--- config.mk ---
export PLATFORM = ihp-sg13g2
export DESIGN_NAME = counter_ud_mod
export DESIGN_NICKNAME = d
export VERILOG_FILES = /design/src/rtl/cud_pkg.sv /design/src/rtl/cud_next_calc.sv /design/src/rtl/counter_ud_mod.sv
export SDC_FILE = /design/constraint.sdc
export NUM_CORES = 1
export LEC_CHECK = 0
export BUFFER_PORTS_ARGS = -buffer_cell sg13g2_buf_2
export CAP_MARGIN = 20
export CORE_UTILIZATION = 35
export CTS_CLUSTER_SIZE = 7
export DETAILED_ROUTE_END_ITERATION = 12
export PLACE_DENSITY = 0.61
export SLEW_MARGIN = 20
export SYNTH_ARGS = -nofsm -noshare
export SYNTH_HDL_FRONTEND = slang
export SYNTH_SLANG_ARGS = --single-unit
--- constraint.sdc ---
create_clock -name clk -period 4.6 [get_ports clk]
set_input_delay 0.92 -clock clk [delete_from_list [all_inputs] [get_ports clk]]
set_output_delay 0.92 -clock clk [all_outputs]
set_load 0.005 [all_outputs]
--- src/rtl/cud_pkg.sv ---
// Shared types and defaults for the up/down modulo counter.
package cud_pkg;

    localparam int CUD_WIDTH = 8;

    typedef enum logic [1:0] {
        MODE_WRAP    = 2'd0,
        MODE_SAT     = 2'd1,
        MODE_ONESHOT = 2'd2
    } cud_mode_t;

endpackage

--- src/rtl/cud_next_calc.sv ---
// Combinational next-count and boundary-event logic for one enabled step.
module cud_next_calc
    import cud_pkg::*;
#(
    parameter int WIDTH = CUD_WIDTH
) (
    input  logic [WIDTH-1:0] i_count,
    input  logic [WIDTH-1:0] i_max_val,
    input  logic [WIDTH-1:0] i_step,
    input  logic             i_ud,
    input  cud_mode_t        i_mode,
    output logic [WIDTH-1:0] o_next,
    output logic             o_up_evt,
    output logic             o_dn_evt,
    output logic             o_done_set
);

    localparam logic [WIDTH:0] ONE = {{WIDTH{1'b0}}, 1'b1};

    logic [WIDTH:0]   w_range;
    logic [WIDTH:0]   w_step;
    logic [WIDTH:0]   w_cur;
    logic [WIDTH:0]   w_sum;
    logic [WIDTH-1:0] w_diff;
    logic [WIDTH-1:0] w_wrap_up;
    logic [WIDTH-1:0] w_wrap_dn;
    logic             w_sat_like;

    // Range is max_val+1, which needs the extra bit when max_val is all ones.
    assign w_range    = {1'b0, i_max_val} + ONE;
    assign w_step     = ({1'b0, i_step} > w_range) ? w_range : {1'b0, i_step};
    assign w_cur      = (i_count > i_max_val) ? {1'b0, i_max_val} : {1'b0, i_count};
    assign w_sum      = w_cur + w_step;
    // True results of these fit in WIDTH bits, so modulo-2^WIDTH math is exact.
    assign w_diff     = w_cur[WIDTH-1:0] - w_step[WIDTH-1:0];
    assign w_wrap_up  = w_sum[WIDTH-1:0] - w_range[WIDTH-1:0];
    assign w_wrap_dn  = w_cur[WIDTH-1:0] + w_range[WIDTH-1:0] - w_step[WIDTH-1:0];
    assign w_sat_like = (i_mode == MODE_SAT) || (i_mode == MODE_ONESHOT);

    always_comb begin
        o_next     = i_count;
        o_up_evt   = 1'b0;
        o_dn_evt   = 1'b0;
        o_done_set = 1'b0;
        if (w_step != '0) begin
            if (i_ud) begin
                if (w_sum > {1'b0, i_max_val}) begin
                    o_up_evt = 1'b1;
                    o_next   = w_sat_like ? i_max_val : w_wrap_up;
                end else begin
                    o_next = w_sum[WIDTH-1:0];
                end
            end else begin
                if (w_step <= w_cur) begin
                    o_next = w_diff;
                end else begin
                    o_dn_evt = 1'b1;
                    o_next   = w_sat_like ? '0 : w_wrap_dn;
                end
            end
            o_done_set = (o_up_evt || o_dn_evt) && (i_mode == MODE_ONESHOT);
        end
    end

endmodule

--- src/rtl/counter_ud_mod.sv ---
// Up/down counter over 0..max_val with wrap, saturate and one-shot modes,
// terminal-count pulse and sticky overflow/underflow flags.
module counter_ud_mod
    import cud_pkg::*;
#(
    parameter int               WIDTH   = CUD_WIDTH,
    parameter logic [WIDTH-1:0] RST_VAL = '0
) (
    input  logic             clk,
    input  logic             rstn,
    input  logic             en,
    input  logic             clr,
    input  logic             load_en,
    input  logic [WIDTH-1:0] load,
    input  logic             ud,
    input  logic [WIDTH-1:0] step,
    input  logic [WIDTH-1:0] max_val,
    input  cud_mode_t        mode,
    input  logic             flag_clr,
    output logic [WIDTH-1:0] count,
    output logic             tc,
    output logic             ovf,
    output logic             unf,
    output logic             done,
    output logic             at_max,
    output logic             at_zero
);

    logic [WIDTH-1:0] r_count;
    logic             r_tc;
    logic             r_ovf;
    logic             r_unf;
    logic             r_done;

    logic [WIDTH-1:0] w_next;
    logic [WIDTH-1:0] w_load_clamp;
    logic             w_up_evt;
    logic             w_dn_evt;
    logic             w_done_set;
    logic             w_step_go;

    cud_next_calc #(
        .WIDTH (WIDTH)
    ) u_next (
        .i_count    (r_count),
        .i_max_val  (max_val),
        .i_step     (step),
        .i_ud       (ud),
        .i_mode     (mode),
        .o_next     (w_next),
        .o_up_evt   (w_up_evt),
        .o_dn_evt   (w_dn_evt),
        .o_done_set (w_done_set)
    );

    assign w_load_clamp = (load > max_val) ? max_val : load;
    assign w_step_go    = en && !r_done && !clr && !load_en;

    always_ff @(posedge clk or negedge rstn) begin
        if (!rstn) begin
            r_count <= RST_VAL;
            r_tc    <= 1'b0;
            r_ovf   <= 1'b0;
            r_unf   <= 1'b0;
            r_done  <= 1'b0;
        end else begin
            // A boundary event in the same cycle overrides flag_clr.
            r_ovf <= (r_ovf && !flag_clr) || (w_step_go && w_up_evt);
            r_unf <= (r_unf && !flag_clr) || (w_step_go && w_dn_evt);
            if (clr) begin
                r_count <= '0;
                r_done  <= 1'b0;
                r_tc    <= 1'b0;
            end else if (load_en) begin
                r_count <= w_load_clamp;
                r_done  <= 1'b0;
                r_tc    <= 1'b0;
            end else if (w_step_go) begin
                r_count <= w_next;
                r_done  <= w_done_set;
                r_tc    <= w_up_evt || w_dn_evt;
            end else begin
                r_tc    <= 1'b0;
            end
        end
    end

    assign count   = r_count;
    assign tc      = r_tc;
    assign ovf     = r_ovf;
    assign unf     = r_unf;
    assign done    = r_done;
    assign at_max  = (r_count == max_val);
    assign at_zero = (r_count == '0);

endmodule

==> results_dict.tcl, run 1 <==
set metrics [dict create \
    clock_latency_ps 130 \
    wl_um 29580 \
    placedInstanceArea_um2 10070 \
    fin_setup_tns_ps 0 \
    ys_types 39 \
    pre_cts_ws_ps 111.9 \
    r2r_start "count[4]" \
    finalNonFillerCells 980 \
    worstMarginPinSlew_ps 448.0 \
    fin_ws_ps 247.4 \
    holdPathEnd "unf" \
    worst_path_largest_cell_delay_ps 280 \
    drcViolationCount 0 \
    antenna_left 0 \
    synth_top_area_share_pct 7.942 \
    cts_buffers 3 \
    synth-xor-area-share_pct 9.308 \
    holdBufCountCts 0 \
    reg2reg_to "count[2]" \
    maxCapViolations 0 \
    reg2reg_slack_ps 990 \
    critPathMaxFanout 8 \
    wl_per_cell_um 30.18 \
    cts_tree "done" \
    synthSimpleGateAreaFrac_pct 40.41 \
    hold_viol_final 0 \
    nets 1015 \
    arrival_ps 4370 \
    cp_data_required_time_ps 4610 \
    grt-ovfl-total 0 \
    layout_min_cycle_time_ps 4353 \
    rows 43 \
    vias_per_cell 7.360 \
    n_fill_cell 1898 \
    die_h_um 202.5 \
    crit_chain "buf_2, buf_2, nand2b_2, nand2_1, a221oi_1, nor3_1, o21ai_1, buf_2, mux2_1, o21ai_1, and2_1, xor2_1, xnor2_1, nand4_1, nor4_1, nand4_1, nand3_1, buf_8, nand2_2, a221oi_1, or3_1" \
    tap_cells 0 \
    drv_slew 0 \
    ys_warn_count 1 \
    final_area_um2 10180 \
    r2r_cells 18 \
    hold-path-cell-count 2 \
    seqCellArea_um2 587.9 \
    synthMuxAreaShare_pct 3.343 \
    synth_compound_area_share_pct 28.62 \
    root_buffer "buf_8" \
    dr.pass1.iters 5 \
    area_delta_synth_final_pct 3.583 \
    die_width_um 202.5 \
    status "finished, final reports clean" \
    diodes 0 \
    cellLeakagePower_nw 1080 \
    portBuffers 46 \
    clock.fmax_mhz 229.7 \
    end_kind "register" \
    synth_cells 915 \
    dieArea_um2 41020 \
    startpoint_type "input port" \
    dp.cells 976 \
    drive_above_1_share_pct 8.673 \
    synth_area_leaders "o21ai_1 7.9%, xnor2_1 7.8%, a221oi_1 7.4%, a21oi_1 6.6%, dfrbpq_1 6.0%" \
    syn-cell-area_um2 9825 \
    groute.usage.overall_pct 9.177 \
    gp_congestion 0.5588 \
    drv_fanout 0 \
    grt_pass1_wl_um 44490 \
    wl_metal3_um 13670 \
    setup_viol 0 \
    cts_max_path_buffers 2 \
    fin_crit_sh_pct 94.62 \
    synth.top_cells.by_count "86 x o21ai_1, 81 x nand2_1, 76 x nor2_1" \
    synth_area_leader_cell "o21ai_1" \
    initial_core_util_pct 36.19 \
    min_from "unf" \
    vias 7213 \
    hpwl_um 24720 \
    grt_pass1_vias 6572 \
    crit_path_frequent_cell "buf_2" \
    dr_wl_metal4_um 2258 \
    syn_nets 948 \
    ios 47 \
    yosysSeqAreaShare_pct 5.984 \
    coreArea_um2 27150 \
    routedLengthmetal2_um 13640 \
    htreeDepth 1 \
    rsz0062_at_grt "no" \
    synth_most_common_cell "o21ai_1" \
    multi_input_area_um2 8040 \
    synth_comb_area_leader "simple AND/OR/NAND/NOR gates" \
    finalClockSkew_ps 1.830 \
    drt_iter0_drc 611 \
    min_path_type "reg -> reg" \
    grt_start_max_net_pins 9 \
    cts.clk_slew.worst_paths_ps 30 \
    syn_avg_cell_area_um2 10.74 \
    critPathKind "in -> reg" \
    yosys_most_used_dff "dfrbpq_1" \
    ir_drop_v 0.004350 \
    powerDensity_nw_per_um2 177.4 \
    clock_sinks 12 \
    ys_ff_latch 12 \
    cpMaxStageDelayCell "mux2_1" \
    antenna_found_initial 0 \
    relSlewSlack_pct 82.13 \
]
[kinds of logic after synthesis]
group,after synthesis
AOI/OAI and AO/OA,262
muxes,18
xor gates and xnor gates,63
buffers and inverters,130
DFF,12
and+or+nand+nor,430
[layer usage]
layer | global-route usage [%] | share of wire, % | vias up
Metal5 | 0 | 0.047 | -
Metal4 | 0.2266 | 7.6 | 5
Metal3 | 14.93 | 46 | 387
Metal2 | 22.38 | 46 | 3393
Metal1 | - | - | 3428
[power by group]
part           internal (mW)  switching [mW]  total, mW
clock network         0.0480          0.0241     0.0731
logic                  0.598           0.943       1.54
registers              0.167          0.0241      0.191
total                  0.813           0.991       1.81
[placed cells by master, fill, tap and decap left out, types with 23 or more instances in the layout]
master	Yosys	layout
a21o_1	29	29
a21oi_1	71	71
a221oi_1	50	50
a22oi_1	23	23
and2_1	25	25
buf_1	56	101
buf_2	17	55
inv_1	30	30
nand2_1	81	80
nand2b_1	30	30
nand3_1	56	56
nor2_1	76	76
nor3_1	39	39
o21ai_1	86	86
xnor2_1	53	53
[stage by stage]
| stage | hold WS, ps | utilization [%] | power, mW |
|---|---|---|---|
| floorplan | 276.6 | - | 1.350 |
| global placement | 282.3 | 37.08 | 1.658 |
| detailed placement | 292.7 | 37.08 | 1.670 |
| CTS | 299.8 | 37.34 | 1.747 |
| global route | 318.8 | 37.48 | 1.944 |
| finish | 297.5 | 37.48 | 1.805 |
[repair_timing]
| item | in CTS | in global routing |
|---|---|---|
| resized for setup | 0 | 2 |
| endpoints found under the setup margin | 0 | 9 |
| setup buffers | 0 | 1 |
| endpoints found under the hold margin | 0 | 0 |
[registers in the layout (all words and copies together), names as in the netlist]
register and cells:
tc 1, ovf 1, done 1, unf 1
count 8
[critical path: cells and delay by family]
family                 cells  cell delay [ps]
AND/OR/NAND/NOR           10             1480
AO/OA/AOI/OAI              4              720
buffers and inverters      4              580
XOR/XNOR                   2              400
multiplexers               1              280
[cell type report]
cell class                      instances  share of cell area [%]
Timing Repair Buffer                  159                   12.71
Clock buffer                            3                  0.6953
Sequential cell                        12                   5.776
Inverter                               33                   1.819
Multi-Input combinational cell        773                   79.00
[how the worst max path moves through the flow]
stage	startpoint	end	cells after the start	slack, ps
CTS	max_val[2]	count[6]	19	240
finish	max_val[2]	count[2]	21	250
detailed placement	max_val[2]	count[6]	19	110
floorplan	max_val[2]	count[2]	23	740
global route	max_val[5]	count[3]	21	20
global placement	max_val[0]	count[7]	21	150
(Power assumes the default switching activity.)
==> inputs of run 2 (changes only) <==
--- a/config.mk
+++ b/config.mk
@@ -7,10 +7,10 @@
 export LEC_CHECK = 0
 export BUFFER_PORTS_ARGS = -buffer_cell sg13g2_buf_2
 export CAP_MARGIN = 20
-export CORE_UTILIZATION = 35
+export CORE_UTILIZATION = 40
 export CTS_CLUSTER_SIZE = 7
 export DETAILED_ROUTE_END_ITERATION = 12
-export PLACE_DENSITY = 0.61
+export PLACE_DENSITY = 0.66
 export SLEW_MARGIN = 20
 export SYNTH_ARGS = -nofsm -noshare
 export SYNTH_HDL_FRONTEND = slang
==> run 2 against run 1 <==
Non-clock buffer count is 5 higher. Sequential power barely moved. Cell count is 0.51% higher. Register-to-register slack lost 20 ps. Critical path depth is the same. Via count rose by 0.90%. Fmax decreased by 0.91%. Final area up 0.41%. First-iteration DRC count is 2.3% lower. Clock skew decreased by 0.64 ps. Hold slack got worse by 8.9 ps. Global-route usage grew 0.84 points. Critical endpoint is now count[7]. Highest routed layer unchanged.
==> results_dict.tcl, run 2 (synthesized netlist as in run 1, its figures left out) <==
set metrics [dict create \
    worstMarginPinSlew_ps 424.7 \
    drive_above_1_share_pct 9.036 \
    dr_wl_metal4_um 2530 \
    hpwl_um 23890 \
    final_cell_mix "106 x buf_1, 86 x o21ai_1, 81 x nand2_1" \
    portBuffers 46 \
    cts_max_path_buffers 2 \
    nets 1020 \
    drv_fanout 0 \
    htreeDepth 1 \
    cts_tree "done" \
    clock_latency_ps 130 \
    gp_congestion 0.5148 \
    critPathMaxFanout 8 \
    grt_start_max_net_pins 9 \
    groute.usage.overall_pct 10.02 \
    antenna_found_initial 0 \
    layout_min_cycle_time_ps 4392 \
    ios 47 \
    grt_pass1_vias 6631 \
    maxCapViolations 0 \
    coreArea_um2 24180 \
    relSlewSlack_pct 83.06 \
    die_width_um 191.7 \
    seqCellArea_um2 587.9 \
    root_buffer "buf_8" \
    wl_per_cell_um 28.79 \
    clock.fmax_mhz 227.7 \
    finalClockSkew_ps 1.192 \
    pre_cts_ws_ps -202.3 \
    tap_cells 0 \
    startpoint_type "input port" \
    grt-ovfl-total 0 \
    wl_um 28360 \
    hold_viol_final 0 \
    cellLeakagePower_nw 895.6 \
    critPathKind "in -> reg" \
    vias_per_cell 7.389 \
    final_common_cell "buf_1" \
    fin_crit_sh_pct 95.49 \
    area_delta_synth_final_pct 4.007 \
    initial_core_util_pct 40.64 \
    rows 41 \
    dr.pass1.iters 5 \
    powerDensity_nw_per_um2 176.8 \
    end_kind "register" \
    grt_pass1_wl_um 43650 \
    antenna_left 0 \
    vias 7278 \
    drt_iter0_drc 597 \
    dieArea_um2 36760 \
    die_h_um 191.7 \
    multi_input_area_um2 8058 \
    cp_data_required_time_ps 4590 \
    setup_viol 0 \
    holdBufCountCts 0 \
    drv_slew 0 \
    diodes 0 \
    largest_register_ffs 8 \
    fin_ws_ps 207.6 \
    wl_metal3_um 12670 \
    routedLengthmetal2_um 13050 \
    drcViolationCount 0 \
    fin_setup_tns_ps 0 \
    n_fill_cell 1638 \
    min_path_type "reg -> reg" \
    cts.clk_slew.worst_paths_ps 30 \
    cts_buffers 3 \
    arrival_ps 4380 \
    clock_sinks 12 \
    whs_ps 288.6 \
    ir_drop_v 0.004337 \
    status "finished, final reports clean" \
]
-- run 2: layout make-up --
type	count	share of cell area, %
repair buffers	164	12.89
multi-input cells	773	78.85
inverters	33	1.811
clock buffers	3	0.6925
flip-flops and latches	12	5.753
-- run 2: per-stage QoR --
step / cell area (um2) / total power [mW] / util (%) / instances
detailed placement: 9957 / 1.653 / 41.19 / 964
global placement: 9957 / 1.639 / 41.19 / 964
CTS: 10040 / 1.733 / 41.52 / 967
global route: 10220 / 1.954 / 42.27 / 985
finish: 10220 / 1.807 / 42.27 / 985
floorplan: 9825 / 1.350 / - / 915
-- run 2: final timing paths --
kind / from / to / slack (ps) / cells after the start
worst max-delay path: max_val[0] / count[7] / 210 / 21
min in group asynchronous: rstn / count[0] / 1010 / 1
worst min-delay path: ovf / ovf / 290 / 2
worst min register to register: ovf / ovf / 290 / 2
worst max register to register: count[4] / count[7] / 970 / 19
max in group asynchronous: rstn / unf / 3310 / 2
-- run 2: timing repair --
action	4_1_cts	5_1_grt
endpoints found under the setup margin	2	11
pin swaps	0	13
setup buffers	0	18
gates resized for setup	1	5
endpoints found under the hold margin	0	0
-- run 2: layer usage --
layer | vias up | track usage [%] | part of all wire [%]
Metal1 | 3438 | - | -
Metal2 | 3369 | 24.84 | 46
Metal3 | 460 | 15.69 | 45
Metal4 | 11 | 0.5712 | 8.9
Metal5 | - | 0 | 0.36
-- run 2: power breakdown --
group	switching (mW)	internal [mW]	total [mW]
logic	0.944	0.600	1.54
clock network	0.0247	0.0480	0.0735
registers	0.0218	0.167	0.189
-- run 2: critical path, cell delays in order --
cell,delay [ps]
buf_2,100
buf_1,120
nand4_1,220
xnor2_1,220
a221oi_1,180
nand2b_2,130
a21oi_2,150
buf_1,180
nor4_2,270
a21o_2,200
a21oi_1,170
a221oi_1,210
o21ai_1,160
buf_1,160
a21oi_1,180
a221oi_1,120
a221oi_1,190
nor2_1,100
or4_1,210
and4_1,90
o21ai_1,100
==> inputs of run 3 (changes only) <==
--- a/config.mk
+++ b/config.mk
@@ -10,7 +10,7 @@
 export CORE_UTILIZATION = 40
 export CTS_CLUSTER_SIZE = 7
 export DETAILED_ROUTE_END_ITERATION = 12
-export PLACE_DENSITY = 0.66
+export PLACE_DENSITY = 0.69
 export SLEW_MARGIN = 20
 export SYNTH_ARGS = -nofsm -noshare
 export SYNTH_HDL_FRONTEND = slang
==> constraint.sdc (replaced) <==
create_clock -name clk -period 3.8 [get_ports clk]
set_input_delay 0.76 -clock clk [delete_from_list [all_inputs] [get_ports clk]]
set_output_delay 0.76 -clock clk [all_outputs]
set_load 0.005 [all_outputs]
==> run 3 against run 2 <==
The flow now finishes with violations (negative setup slack). Global-route usage increased by 0.35 points. Clock power rose by 19%. Via count increased by 13%. Sequential share of layout area shrank 0.93 points. Total power increased by 45%. Largest cell class unchanged. Wire length up 8.3%. Clock skew about the same. Final area increased by 19%. Setup slack lost 250 ps. Non-clock buffer count grew 197. Die area unchanged. Clock-buffer cell count stayed put.
==> results_dict.tcl, run 3 (synthesized netlist as in run 1, its figures left out) <==
set metrics [dict create \
    status "finished with violations" \
    violations "negative setup slack" \
    vias 8192 \
    clock_latency_ps 120 \
    ios 47 \
    wl_metal3_um 13240 \
    cellLeakagePower_nw 800.3 \
    setup_viol 3 \
    dr.pass1.iters 5 \
    drt_iter0_drc 689 \
    grt_pass1_vias 7190 \
    dieArea_um2 36760 \
    layout_min_cycle_time_ps 3841 \
    gp_congestion 0.5175 \
    drcViolationCount 0 \
    die_width_um 191.7 \
    vias_per_cell 6.931 \
    fin_util_pct 50.46 \
    drive_above_1_share_pct 14.97 \
    end_kind "register" \
    rows 41 \
    die_h_um 191.7 \
    largest_register_ffs 8 \
    cts_max_path_buffers 2 \
    cts.clk_slew.worst_paths_ps 30 \
    finalPower_mw 2.621 \
    whs_ps 292.8 \
    drv_fanout 0 \
    wl_um 30700 \
    clock.fmax_mhz 260.4 \
    coreArea_um2 24180 \
    grt_start_max_net_pins 9 \
    htreeDepth 1 \
    tap_cells 0 \
    dr_wl_metal4_um 3471 \
    root_buffer "buf_8" \
    relSlewSlack_pct 82.55 \
    drv_slew 0 \
    dp.cells 1118 \
    antenna_left 0 \
    finalNonFillerCells 1182 \
    powerDensity_nw_per_um2 214.8 \
    n_fill_cell 1542 \
    cts_buffers 3 \
    diodes 0 \
    worstMarginPinSlew_ps 437.7 \
    ir_drop_v 0.007359 \
    final_cell_mix "246 x buf_1, 92 x buf_2, 86 x o21ai_1" \
    fin_crit_sh_pct 101.1 \
    routedLengthmetal2_um 13920 \
    critPathKind "in -> reg" \
    clock_sinks 12 \
    antenna_found_initial 0 \
    hold_viol_final 0 \
    critPathMaxFanout 5 \
    arrival_ps 3830 \
    cp_data_required_time_ps 3790 \
    fin_ws_ps -40.95 \
    holdBufCountCts 0 \
    final_area_um2 12200 \
    area_delta_synth_final_pct 24.17 \
    placedInstanceArea_um2 11290 \
    nets 1217 \
    wl_per_cell_um 25.97 \
    hpwl_um 24840 \
    min_path_type "reg -> reg" \
    groute.usage.overall_pct 10.37 \
    initial_core_util_pct 40.64 \
    startpoint_type "input port" \
    rsz0062_at_grt "yes" \
    finalClockSkew_ps 0.8224 \
    grt-ovfl-total 0 \
    cts_tree "done" \
    portBuffers 46 \
    grt_pass1_wl_um 45480 \
    maxCapViolations 0 \
    final_common_cell "buf_1" \
]
==> run 3: cell types whose count changed in the layout (fill, tap and decap cells not counted), sizes merged <==
| cell | before | now |
|---|---|---|
| buf | 167 | 364 |
==> run 3: through the flow <==
step	setup slack (ps)	setup TNS, ps
after floorplan	102.3	0
after global placement	-117.4	-662.9
after detailed placement	-216.2	-1114
after CTS	-13.84	-13.84
after global routing	-260.7	-1683
final	-40.95	-51.64
==> run 3: area by class of cell <==
cell class	count	area, um2	area share [%]
clock buffer	3	70.76	0.5800
inverter	33	185.1	1.517
multi-input combinational	773	8241	67.55
sequential	12	587.9	4.819
timing repair buffer	361	3115	25.54
==> run 3: timing repair <==
action | in CTS | in global routing
setup endpoints to repair | 5 | 11
pin swaps | 4 | 88
endpoints found under the hold margin | 0 | 0
setup buffers | 3 | 59
resized for setup | 4 | 66
==> run 3: critical path, cell delays in order <==
cell	delay, ps
buf_16	60
xnor2_1	170
nand4_1	230
or4_1	290
nand2_2	70
buf_1	90
a221oi_1	80
buf_1	120
nor4_2	180
a21o_1	140
buf_2	120
a21oi_2	80
a221oi_1	240
buf_2	150
nor2_1	60
nand3_1	70
nand4_1	190
a221oi_1	230
nor2_2	80
or4_1	200
and4_1	90
o21ai_1	100
==> run 3: per-layer routing <==
layer	vias to the layer above	share of wire [%]	global-route usage (%)
Metal1	3834	-	-
Metal2	3784	45	25.57
Metal3	564	43	16.26
Metal4	10	11	0.7170
Metal5	-	0.19	0
==> run 3: path summary, 6_finish.rpt <==
| check | start | end | slack (ps) | depth (start not counted) |
|---|---|---|---|---|
| worst max register to register | count[6] | count[7] | 340 | 21 |
| max in group asynchronous | rstn | done | 2650 | 2 |
| worst min register to register | ovf | ovf | 290 | 2 |
| min in group asynchronous | rstn | count[1] | 840 | 1 |
| worst max-delay path | max_val[6] | count[7] | -40 | 22 |
| worst min-delay path | ovf | ovf | 290 | 2 |
==> run 3: power by group <==
group,internal (mW),switching (mW)
clock network,0.0581,0.0287
logic,1.02,1.28
registers,0.202,0.0258
